File: src/rtl/sequence_controller.sv
// sequence_controller: eight-phase instruction sequencer for the 8-bit accumulator CPU.
// Ports: clk, rst (sync, active-high); opcode[2:0] from IR[7:5]; zero from ALU;
//        datapath strobes sel/rd/ld_ir/inc_pc/ld_pc/data_e/ld_ac/wr, sticky halt, phase[2:0] for debug.
// All outputs are combinational decodes of the registered phase, opcode and halted flag.
module sequence_controller (
  input  logic       clk,
  input  logic       rst,
  input  logic [2:0] opcode,
  input  logic       zero,
  output logic       sel,
  output logic       rd,
  output logic       ld_ir,
  output logic       inc_pc,
  output logic       ld_pc,
  output logic       halt,
  output logic       data_e,
  output logic       ld_ac,
  output logic       wr,
  output logic [2:0] phase
);

  typedef enum logic [2:0] {
    INST_ADDR  = 3'd0,
    INST_FETCH = 3'd1,
    INST_LOAD  = 3'd2,
    IDLE       = 3'd3,
    OP_ADDR    = 3'd4,
    OP_FETCH   = 3'd5,
    ALU_OP     = 3'd6,
    STORE      = 3'd7
  } phase_e;

  localparam logic [2:0] OP_HLT = 3'd0;
  localparam logic [2:0] OP_SKZ = 3'd1;
  localparam logic [2:0] OP_ADD = 3'd2;
  localparam logic [2:0] OP_AND = 3'd3;
  localparam logic [2:0] OP_XOR = 3'd4;
  localparam logic [2:0] OP_LDA = 3'd5;
  localparam logic [2:0] OP_STO = 3'd6;
  localparam logic [2:0] OP_JMP = 3'd7;

  phase_e phase_q, phase_d;
  logic   halted_q, halted_d;
  logic   is_hlt, is_skz, is_sto, is_jmp, aluop;

  assign is_hlt = (opcode == OP_HLT);
  assign is_skz = (opcode == OP_SKZ);
  assign is_sto = (opcode == OP_STO);
  assign is_jmp = (opcode == OP_JMP);
  assign aluop  = (opcode == OP_ADD) || (opcode == OP_AND) ||
                  (opcode == OP_XOR) || (opcode == OP_LDA);

  always_ff @(posedge clk) begin
    if (rst) begin
      phase_q  <= INST_ADDR;
      halted_q <= 1'b0;
    end else begin
      phase_q  <= phase_d;
      halted_q <= halted_d;
    end
  end

  always_comb begin
    phase_d  = phase_e'(phase_q + 3'd1);   // 3-bit wrap 7 -> 0
    halted_d = halted_q;
    sel      = 1'b0;
    rd       = 1'b0;
    ld_ir    = 1'b0;
    inc_pc   = 1'b0;
    ld_pc    = 1'b0;
    halt     = 1'b0;
    data_e   = 1'b0;
    ld_ac    = 1'b0;
    wr       = 1'b0;

    if (halted_q) begin
      // Frozen in OP_ADDR with every strobe quiet until reset.
      phase_d = phase_q;
      halt    = 1'b1;
    end else begin
      case (phase_q)
        INST_ADDR: begin
          sel = 1'b1;
        end
        INST_FETCH: begin
          sel = 1'b1;
          rd  = 1'b1;
        end
        INST_LOAD, IDLE: begin
          sel   = 1'b1;
          rd    = 1'b1;
          ld_ir = 1'b1;
        end
        OP_ADDR: begin
          if (is_hlt) begin
            // No PC increment on the HLT cycle so PC stays on the HLT instruction.
            halt     = 1'b1;
            halted_d = 1'b1;
            phase_d  = phase_q;
          end else begin
            inc_pc = 1'b1;
          end
        end
        OP_FETCH: begin
          rd = aluop;
        end
        ALU_OP: begin
          rd     = aluop;
          inc_pc = is_skz && zero;   // second increment of a taken skip
          ld_pc  = is_jmp;
          data_e = is_sto;
        end
        STORE: begin
          rd     = aluop;
          ld_ac  = aluop;
          ld_pc  = is_jmp;
          wr     = is_sto;
          data_e = is_sto;
        end
        default: begin
        end
      endcase
    end
  end

  assign phase = phase_q;

endmodule

File: config.mk
export PLATFORM = ihp-sg13g2
export DESIGN_NAME = sequence_controller
export DESIGN_NICKNAME = d
export VERILOG_FILES = /design/src/rtl/sequence_controller.sv
export SDC_FILE = /design/constraint.sdc
export NUM_CORES = 1
export LEC_CHECK = 0
export ABC_AREA = 1
export ABC_CLOCK_PERIOD_IN_PS = 1100
export BUFFER_PORTS_ARGS = -buffer_cell sg13g2_buf_1
export CAP_MARGIN = 0
export CORE_AREA = 24 24 87 90
export DETAILED_ROUTE_END_ITERATION = 8
export DIE_AREA = 0 0 111 114
export MAX_ROUTING_LAYER = Metal4
export SLEW_MARGIN = 10
export SYNTH_ARGS = -nofsm -noshare
export SYNTH_HDL_FRONTEND = slang
export SYNTH_SLANG_ARGS = --single-unit
File: constraint.sdc
create_clock -name clk -period 1.1 [get_ports clk]
set_clock_uncertainty 0.2 [all_clocks]
set_input_delay 0.165 -clock clk [delete_from_list [all_inputs] [get_ports clk]]
set_output_delay 0.165 -clock clk [all_outputs]
set_load 0.01 [all_outputs]
==> results of run 1 <==
==> flip-flops by register name, summed over array words and instances (netlist names) <==
register	flops
halted_q	1
phase	3
==> tightest hold or removal path: cells and delay by family <==
kind	cells	cell delay (ns)
buf+inv	2	0.11
simple gates	4	0.18
==> synthesized netlist by cell type <==
| cell | instances | area, sq um |
|---|---|---|
| a21oi_1 | 2 | 18.1 |
| a22oi_1 | 1 | 10.8 |
| dfrbpq_1 | 4 | 196 |
| inv_1 | 6 | 32.7 |
| inv_2 | 2 | 14.5 |
| inv_4 | 1 | 10.9 |
| nand2_1 | 6 | 43.5 |
| nand2_2 | 2 | 21.8 |
| nand2b_1 | 1 | 9.07 |
| nand3_1 | 7 | 63.5 |
| nand4_1 | 1 | 10.9 |
| nor2_1 | 10 | 72.6 |
| nor3_1 | 2 | 18.1 |
| nor3_2 | 2 | 32.7 |
| nor4_1 | 1 | 10.9 |
| o21ai_1 | 1 | 9.07 |
| tiehi | 1 | 7.26 |
| xnor2_1 | 1 | 14.5 |
==> placed cells by master, fill, tap and decap left out, types with 2 or more instances in the layout <==
| cell type | count |
|---|---|
| tiehi | 4 |
| nor3_2 | 4 |
| buf_1 | 20 |
| nor2_1 | 7 |
| inv_2 | 5 |
| inv_1 | 2 |
| buf_2 | 15 |
| dfrbpq_2 | 4 |
| a21oi_1 | 2 |
| nor2_2 | 3 |
| nand2_1 | 5 |
| nand2_2 | 3 |
| inv_4 | 2 |
| nand3_1 | 7 |
==> worst paths after layout <==
path	startpoint	endpoint	slack (ns)	cells past startpoint
worst max-delay path	phase[2]	inc_pc	-0.03	5
worst min-delay path	opcode[2]	halted_q	0.17	6
worst max register to register	phase[2]	phase[0]	0.06	7
worst min register to register	phase[2]	phase[2]	0.20	3
==> logic make-up after synthesis <==
family | after synthesis | share of synthesized area, %
simple gates | 32 | 47.4
buf+inv | 9 | 9.73
compound gates | 4 | 6.38
flops | 4 | 32.8
xor+xnor | 1 | 2.43
other cells | 1 | 1.22
==> through the flow <==
stage	hold WS, ns	worst slack (ns)	power, mW	TNS (ns)
floorplan	0.0209	0.111	0.262	0
global route	0.199	-0.117	0.437	-0.500
CTS	0.147	-0.00897	0.402	-0.0219
finish	0.166	-0.0272	0.408	-0.0292
global placement	0.106	0.0566	0.295	0
detailed placement	0.109	0.0468	0.296	0
==> where the power goes <==
part / internal, mW / switching, mW
combinational: 0.0420 / 0.0552
sequential: 0.213 / 0.00917
clock: 0.0531 / 0.0359
==> layout make-up <==
type,instances,area [sq um]
tie,4,29.0
timing repair buffer,33,270
fill,288,2830
multi-input combinational,37,376
sequential,4,203
clock buffer,3,27.2
inverter,9,68.9
==> routing by layer <==
layer   vias up  share of wire (%)  global-route usage (%)
Metal4        0               0.75                       0
Metal2      208                 52                    5.86
Metal3        2                 48                    3.50
Metal1      241                  -                       -
Metal5        -                  0                       -
==> timing repair <==
action / 4_1_cts / 5_1_grt
hold endpoints to repair: 1 / 0
resized for setup: 14 / 14
pin swaps: 3 / 5
setup buffers: 7 / 5
endpoints found under the setup margin: 5 / 8
hold buffers: 1 / 0
==> results.json, run 1 <==
{
  "crit_chain": "inv_4, nor3_2, o21ai_1, a21oi_1, buf_2",
  "wl_um": 1870,
  "io_pins": 18,
  "cp_top_family": "flip-flops",
  "post-route-util_pct": 25.6,
  "synth.avg_cell_area_sq_um": 11.7,
  "period_share_pct": 102,
  "relSlewSlack_pct": 93.8,
  "cts.sinks": 4,
  "core_region_area_sq_um": 3800,
  "cp_max_fo": 5,
  "place.gp.congestion": 0.643,
  "crit_required_ns": 0.73,
  "layout_min_cycle_time_ns": 1.13,
  "start_util_pct": 15.7,
  "grt_usage_pct": 3.16,
  "finalNonFillerCells": 90,
  "detail_route.first_pass.iterations": 3,
  "grt_pass1_vias": 486,
  "slowest_delay_ns": 0.21,
  "drc": 0,
  "synth-seq-cells": 4,
  "slowest_stage": "dfrbpq_2",
  "cts_tree": "built",
  "clkTransAtPathRegs_ns": 0.03,
  "vias": 451,
  "yosysWarnings": 1,
  "worstSkewPairLatency_ns": 0.14,
  "die_h_um": 114,
  "postRouteAntennaNets": 0,
  "fmax_ghz": 0.887,
  "timing.final.hold_violations": 0,
  "fp-row-count": 16,
  "outcome": "finished, violations left",
  "antenna_cells": 0,
  "min_path_type": "in2reg",
  "cts_buffers": 3,
  "drv_fanout": 0,
  "dr.first_iter.drc_count": 14,
  "cts-root-buf": "buf_2",
  "arrival_ns": 0.76,
  "die-area_sq_um": 12700,
  "dr_wl_metal3_um": 890,
  "leakage_nw": 177,
  "vdd_ir_drop_max_v": 0.00474,
  "vias_per_cell": 5.01,
  "maxSlewViolCount": 0,
  "syn_inst": 51,
  "hpwl_um": 1390,
  "syn_to_final_growth_pct": 63.2,
  "critPathKind": "reg2out",
  "syn_area_sq_um": 597,
  "drive_above_1_share_pct": 41.1,
  "power_density_nw_per_um2": 419,
  "endpoint_kind": "output port",
  "clockBufferDepth": 2,
  "io_buffer_count": 17,
  "antenna_found_initial": 0,
  "critPathLaunchType": "flip-flop",
  "setup_slack_ns": -0.0272,
  "cp.buffers_inverters": 2,
  "grt_overflow": 0,
  "worst_pin_slew_ns": 0.155,
  "final-setup-viol-count": 2,
  "dp.cells": 74,
  "wl_metal2_um": 964,
  "place_area_sq_um": 764,
  "cap_violations": 0,
  "taps": 0,
  "design_area_sq_um": 974,
  "wl_metal4_um": 14,
  "violations": "negative setup slack",
  "ys_seq_area_share_pct": 32.8,
  "nets": 98,
  "rsz0062_at_grt": "yes",
  "htree_num_levels": 1,
  "wl_per_cell_um": 20.8,
  "grt_max_degree": 7,
  "grt_pass1_wl_um": 3020,
  "ys_types": 18,
  "die_width_um": 111
}
Note: power is estimated with default switching activity, not from simulation.
==> inputs of run 2 (changes only) <==
ABC_AREA = 0   (was 1)
CORE_AREA = 20 20 83 86   (was 24 24 87 90)
DIE_AREA = 0 0 103 106   (was 0 0 111 114)
==> run 2 against run 1 <==
Critical endpoint is now ld_pc. Global-route usage down 0.30 points. Critical path depth fell by 1. Maximum frequency about the same. Non-clock buffer count decreased by 1. The flow still finishes with violations (negative setup slack). Highest routed layer is now Metal3. Largest cell class is now buffers. Clock power fell by 2%.
==> results.json, run 2 <==
{
  "outcome": "finished, violations left",
  "violations": "negative setup slack",
  "vias_per_cell": 4.58,
  "cts_tree": "built",
  "timing.final.hold_violations": 0,
  "crit_required_ns": 0.73,
  "maxSlewViolCount": 0,
  "slowest_delay_ns": 0.20,
  "cap_violations": 0,
  "yosysTopAreaCell": "dfrbpq_1",
  "synth-seq-cells": 4,
  "antenna_cells": 0,
  "clockBufferDepth": 2,
  "layout_commonest_cell": "buf_1",
  "cts-root-buf": "buf_2",
  "drc": 0,
  "ys_top_cells_by_area": "dfrbpq_1, nor2_1, nor3_1",
  "wl_per_cell_um": 21.2,
  "power_density_nw_per_um2": 438,
  "ys_seq_area_share_pct": 37.4,
  "grt_usage_pct": 2.86,
  "io_pins": 18,
  "detail_route.first_pass.iterations": 3,
  "grt_overflow": 0,
  "postRouteAntennaNets": 0,
  "largest_reg_flops": 3,
  "dr.first_iter.drc_count": 22,
  "syn_area_sq_um": 524,
  "fp-row-count": 16,
  "setup_slack_ns": -0.0268,
  "fmax_ghz": 0.887,
  "crit_chain": "nand3b_1, buf_2, nor3_2, buf_2",
  "period_share_pct": 102,
  "endpoint_kind": "output port",
  "hpwl_um": 1210,
  "rsz0062_at_grt": "yes",
  "die_width_um": 103,
  "arrival_ns": 0.76,
  "hold_depth": 3,
  "syn_to_final_growth_pct": 78.2,
  "wl_um": 1570,
  "grt_max_degree": 9,
  "vias": 339,
  "synth.most_common_cell": "nor2_1",
  "cp_max_fo": 3,
  "htree_num_levels": 1,
  "die_h_um": 106,
  "synth.avg_cell_area_sq_um": 14.2,
  "grt_pass1_vias": 375,
  "cts_buffers": 3,
  "seqPwrFrac_pct": 53.0,
  "cp.depth": 4,
  "place.gp.congestion": 0.619,
  "yosysWarnings": 1,
  "relSlewSlack_pct": 94.3,
  "layout_min_cycle_time_ns": 1.13,
  "drive_above_1_share_pct": 37.8,
  "mostFrequentLayoutCells": "buf_1, buf_2, nor2_1, buf_8",
  "start_util_pct": 13.9,
  "core_region_area_sq_um": 3770,
  "taps": 0,
  "antenna_found_initial": 0,
  "ys_types": 17,
  "critPathKind": "reg2out",
  "crit_path_frequent_cell": "buf_2",
  "power.total_uw": 409,
  "combPwrFrac_pct": 25.7,
  "synth_common_cells": "nor2_1, dfrbpq_1, inv_1, nor3_1, nand2_1",
  "syn_inst": 37,
  "io_buffer_count": 17,
  "worst_pin_slew_ns": 0.143,
  "power.internal_uw": 320,
  "grt_pass1_wl_um": 2300,
  "final-setup-viol-count": 3,
  "cp.buffers_inverters": 2,
  "clockPowerShare_pct": 21.3,
  "p_sw_uw": 88.5,
  "rrSetupSlack_ns": 0.12,
  "dp_slack_ns": -0.00123,
  "leakage_nw": 181,
  "worstSkewPairLatency_ns": 0.13,
  "cp_top_family": "buffers and inverters",
  "slowest_stage": "dfrbpq_2",
  "reg2regPathDepth": 5,
  "cts.sinks": 4,
  "drv_fanout": 0,
  "min_path_type": "reg2reg",
  "critPathLaunchType": "flip-flop",
  "ys.flop_type": "dfrbpq_1",
  "die-area_sq_um": 10900,
  "p_sw_share_pct": 21.6,
  "clkTransAtPathRegs_ns": 0.03,
  "nets": 82,
  "synth_top_area_share_pct": 37.4,
  "vdd_ir_drop_max_v": 0.00178
}
[run 2: changes by cell type after synthesis, moves of 2 or more]
cell and delta:
nor2_1 -5, nor3_1 +2, nand2_2 -2, nand3_1 -7, nand3b_1 +2, inv_2 -2, inv_1 -2, xor2_1 +2
and2_1 +2, nand2_1 -3
[run 2: cell type report]
cell class / count / area, sq um
Fill cell: 276 / 2840
Sequential cell: 4 / 200
Multi-Input combinational cell: 27 / 312
Inverter: 4 / 25.4
Tie cell: 4 / 29.0
Clock buffer: 3 / 27.2
Timing Repair Buffer: 32 / 341
[run 2: metal layers]
metal   up-vias  global-route usage (%)  wire [um]
Metal5        -                       -          0
Metal3        0                    3.55        757
Metal2      143                    4.74        810
Metal4        0                       0          0
Metal1      196                       -          -
[run 2: tightest hold or removal path, stage by stage, from the launching register on]
cell,delay (ns)
dfrbpq_2,0.19
buf_1,0.09
xnor2_1,0.08
nor2_1,0.03
[run 2: power by group through the flow]
| stage | clock (mW) | sequential [mW] | combinational, mW |
|---|---|---|---|
| after floorplan | 0 | 0.222 | 0.0342 |
| after global placement | 0 | 0.215 | 0.0760 |
| after detailed placement | 0 | 0.215 | 0.0775 |
| after CTS | 0.0900 | 0.214 | 0.0849 |
| after global routing | 0.0965 | 0.217 | 0.118 |
| final | 0.0872 | 0.217 | 0.105 |
[run 2: cell families (layout without fill, tap and decap cells)]
kind of cell,after synthesis,after routing,synth area share (%)
DFF,4,4,37.4
AOI/OAI and AO/OA,3,3,6.23
other,1,4,1.38
and+or+nand+nor,20,20,35.3
xor gates and xnor gates,4,4,11.1
buffers and inverters,5,39,8.65
[run 2: final timing paths]
kind	start	end
worst max-delay path	phase[1]	ld_pc
worst min-delay path	phase[1]	phase[1]
worst max register to register	phase[2]	halted_q
worst min register to register	phase[1]	phase[1]
[run 2: repair_timing]
item,CTS,global route
hold buffers,1,0
setup endpoints to repair,5,10
setup buffers,3,1
gates resized for setup,11,18
pin swaps,5,6
hold endpoints to repair,3,0
[run 2: metrics by stage]
step / hold WS, ns / cell area [sq um] / util [%] / std cells / TNS, ns
3_3_place_gp: 0.131 / 726 / 19.2 / 67 / 0
5_1_grt: 0.257 / 934 / 24.8 / 74 / -0.274
4_1_cts: 0.219 / 831 / 22.0 / 74 / -0.0944
3_5_place_dp: 0.132 / 726 / 19.2 / 67 / -0.00123
2_1_floorplan: 0.0177 / 546 / - / 40 / 0
6_report: 0.223 / 934 / 24.8 / 74 / -0.0530
==> inputs of run 3 (changes only) <==
BUFFER_PORTS_ARGS = default   (was -buffer_cell sg13g2_buf_1)
DONT_BUFFER_PORTS = 1   (was default)
PLACE_DENSITY = 0.3   (was default)
==> run 3 against run 2 <==
The run still ends with negative setup slack unresolved. Sequential share of layout area rose by 7.4 points. Power is 9.3% lower. Via count decreased by 16%. Cell area decreased by 25%. First-iteration DRC count is 77% lower. Utilization down 6.2 points. Maximum frequency rose by 1.5%. Cell count fell by 24%. Critical path depth shrank 1. Sequential power hardly changed. Register-to-register slack got worse by 0.05 ns. Critical path type unchanged. Critical endpoint is now wr.
==> results.json, run 3 (synthesis gave the netlist of run 2 again) <==
{
  "period_share_pct": 101,
  "leakage_nw": 191,
  "endpoint_kind": "output port",
  "violations": "negative setup slack",
  "slowest_delay_ns": 0.19,
  "die_width_um": 103,
  "place.gp.congestion": 0.645,
  "die-area_sq_um": 10900,
  "fmax_ghz": 0.900,
  "worstSkewPairLatency_ns": 0.14,
  "timing.final.hold_violations": 0,
  "vias": 286,
  "wl_um": 1340,
  "die_h_um": 106,
  "clkTransAtPathRegs_ns": 0.03,
  "detail_route.first_pass.iterations": 2,
  "power.total_uw": 371,
  "critPathKind": "reg2out",
  "antenna_cells": 0,
  "maxSlewViolCount": 0,
  "crit_required_ns": 0.73,
  "wl_per_cell_um": 24.0,
  "vias_per_cell": 5.11,
  "antenna_found_initial": 0,
  "min_path_type": "in2reg",
  "cts_buffers": 3,
  "grt_usage_pct": 2.59,
  "rsz0062_at_grt": "yes",
  "cp_max_fo": 3,
  "post-route-util_pct": 18.6,
  "clockBufferDepth": 2,
  "arrival_ns": 0.75,
  "start_util_pct": 13.9,
  "cts_tree": "built",
  "finalNonFillerCells": 56,
  "vdd_ir_drop_max_v": 0.00189,
  "crit_chain": "nand3b_1, nor3_2, and2_2",
  "htree_num_levels": 1,
  "setup_tns_ns": -0.0106,
  "grt_pass1_wl_um": 1960,
  "core_region_area_sq_um": 3770,
  "slowest_stage": "dfrbpq_2",
  "grt_pass1_vias": 303,
  "cts.sinks": 4,
  "taps": 0,
  "drive_above_1_share_pct": 28.6,
  "drv_fanout": 0,
  "cts-root-buf": "buf_2",
  "io_buffer_count": 0,
  "dp_slack_ns": 0.0566,
  "largest_reg_flops": 3,
  "dp.cells": 48,
  "relSlewSlack_pct": 89.6,
  "holdWs_ns": 0.190,
  "grt_overflow": 0,
  "hpwl_um": 1120,
  "nets": 64,
  "cap_violations": 0,
  "drc": 0,
  "layout_min_cycle_time_ns": 1.11,
  "dr.first_iter.drc_count": 5,
  "syn_to_final_growth_pct": 33.6,
  "worst_pin_slew_ns": 0.261,
  "io_pins": 18,
  "fp-row-count": 16,
  "rrSetupSlack_ns": 0.07,
  "grt_max_degree": 6,
  "mostFrequentLayoutCells": "buf_1, buf_2, nor2_1",
  "critPathLaunchType": "flip-flop",
  "layout_commonest_cell": "buf_1",
  "final-setup-viol-count": 1,
  "setup_slack_ns": -0.0106,
  "place_area_sq_um": 593,
  "power_density_nw_per_um2": 530,
  "design_area_sq_um": 700,
  "outcome": "finished, violations left",
  "postRouteAntennaNets": 0
}
-- run 3: changes by cell type in the layout (fill, tap and decap cells not counted), sizes merged --
| cell | change |
|---|---|
| buf | -18 |
-- run 3: per-layer routing --
layer	share of wire [%]	wire (um)	up-vias	GRT usage, %
Metal1	-	-	159	-
Metal2	41	550	125	3.63
Metal3	59	792	2	3.69
Metal4	0.15	2	0	0
Metal5	0	0	-	-
-- run 3: timing repair --
| action | 4_1_cts | 5_1_grt |
|---|---|---|
| pin swaps | 4 | 6 |
| hold buffers | 1 | 0 |
| setup buffers | 2 | 2 |
| endpoints found under the hold margin | 4 | 0 |
| endpoints found under the setup margin | 6 | 7 |
| resized for setup | 3 | 6 |
-- run 3: report_power, final --
part,internal (mW),switching (mW)
combinational,0.0264,0.0388
clock,0.0531,0.0360
sequential,0.212,0.00461
total,0.291,0.0794
-- run 3: path summary, 6_finish.rpt --
| path | depth (start not counted) | start | end |
|---|---|---|---|
| min reg2reg | 3 | halted_q | halted_q |
| min | 5 | opcode[0] | halted_q |
| max reg2reg | 5 | phase[1] | halted_q |
| max | 3 | phase[1] | wr |
-- run 3: final cells by class --
class,instances,area [sq um]
fill,293,3070
multi-input combinational,27,303
sequential,4,201
timing repair buffer,14,118
tie,4,29.0
clock buffer,3,27.2
inverter,4,21.8
-- run 3: worst max-delay path, delay by kind of cell (launching register included) --
kind / cells / cell delay [ns]
flip-flops: 1 / 0.19
AND/OR/NAND/NOR: 3 / 0.42
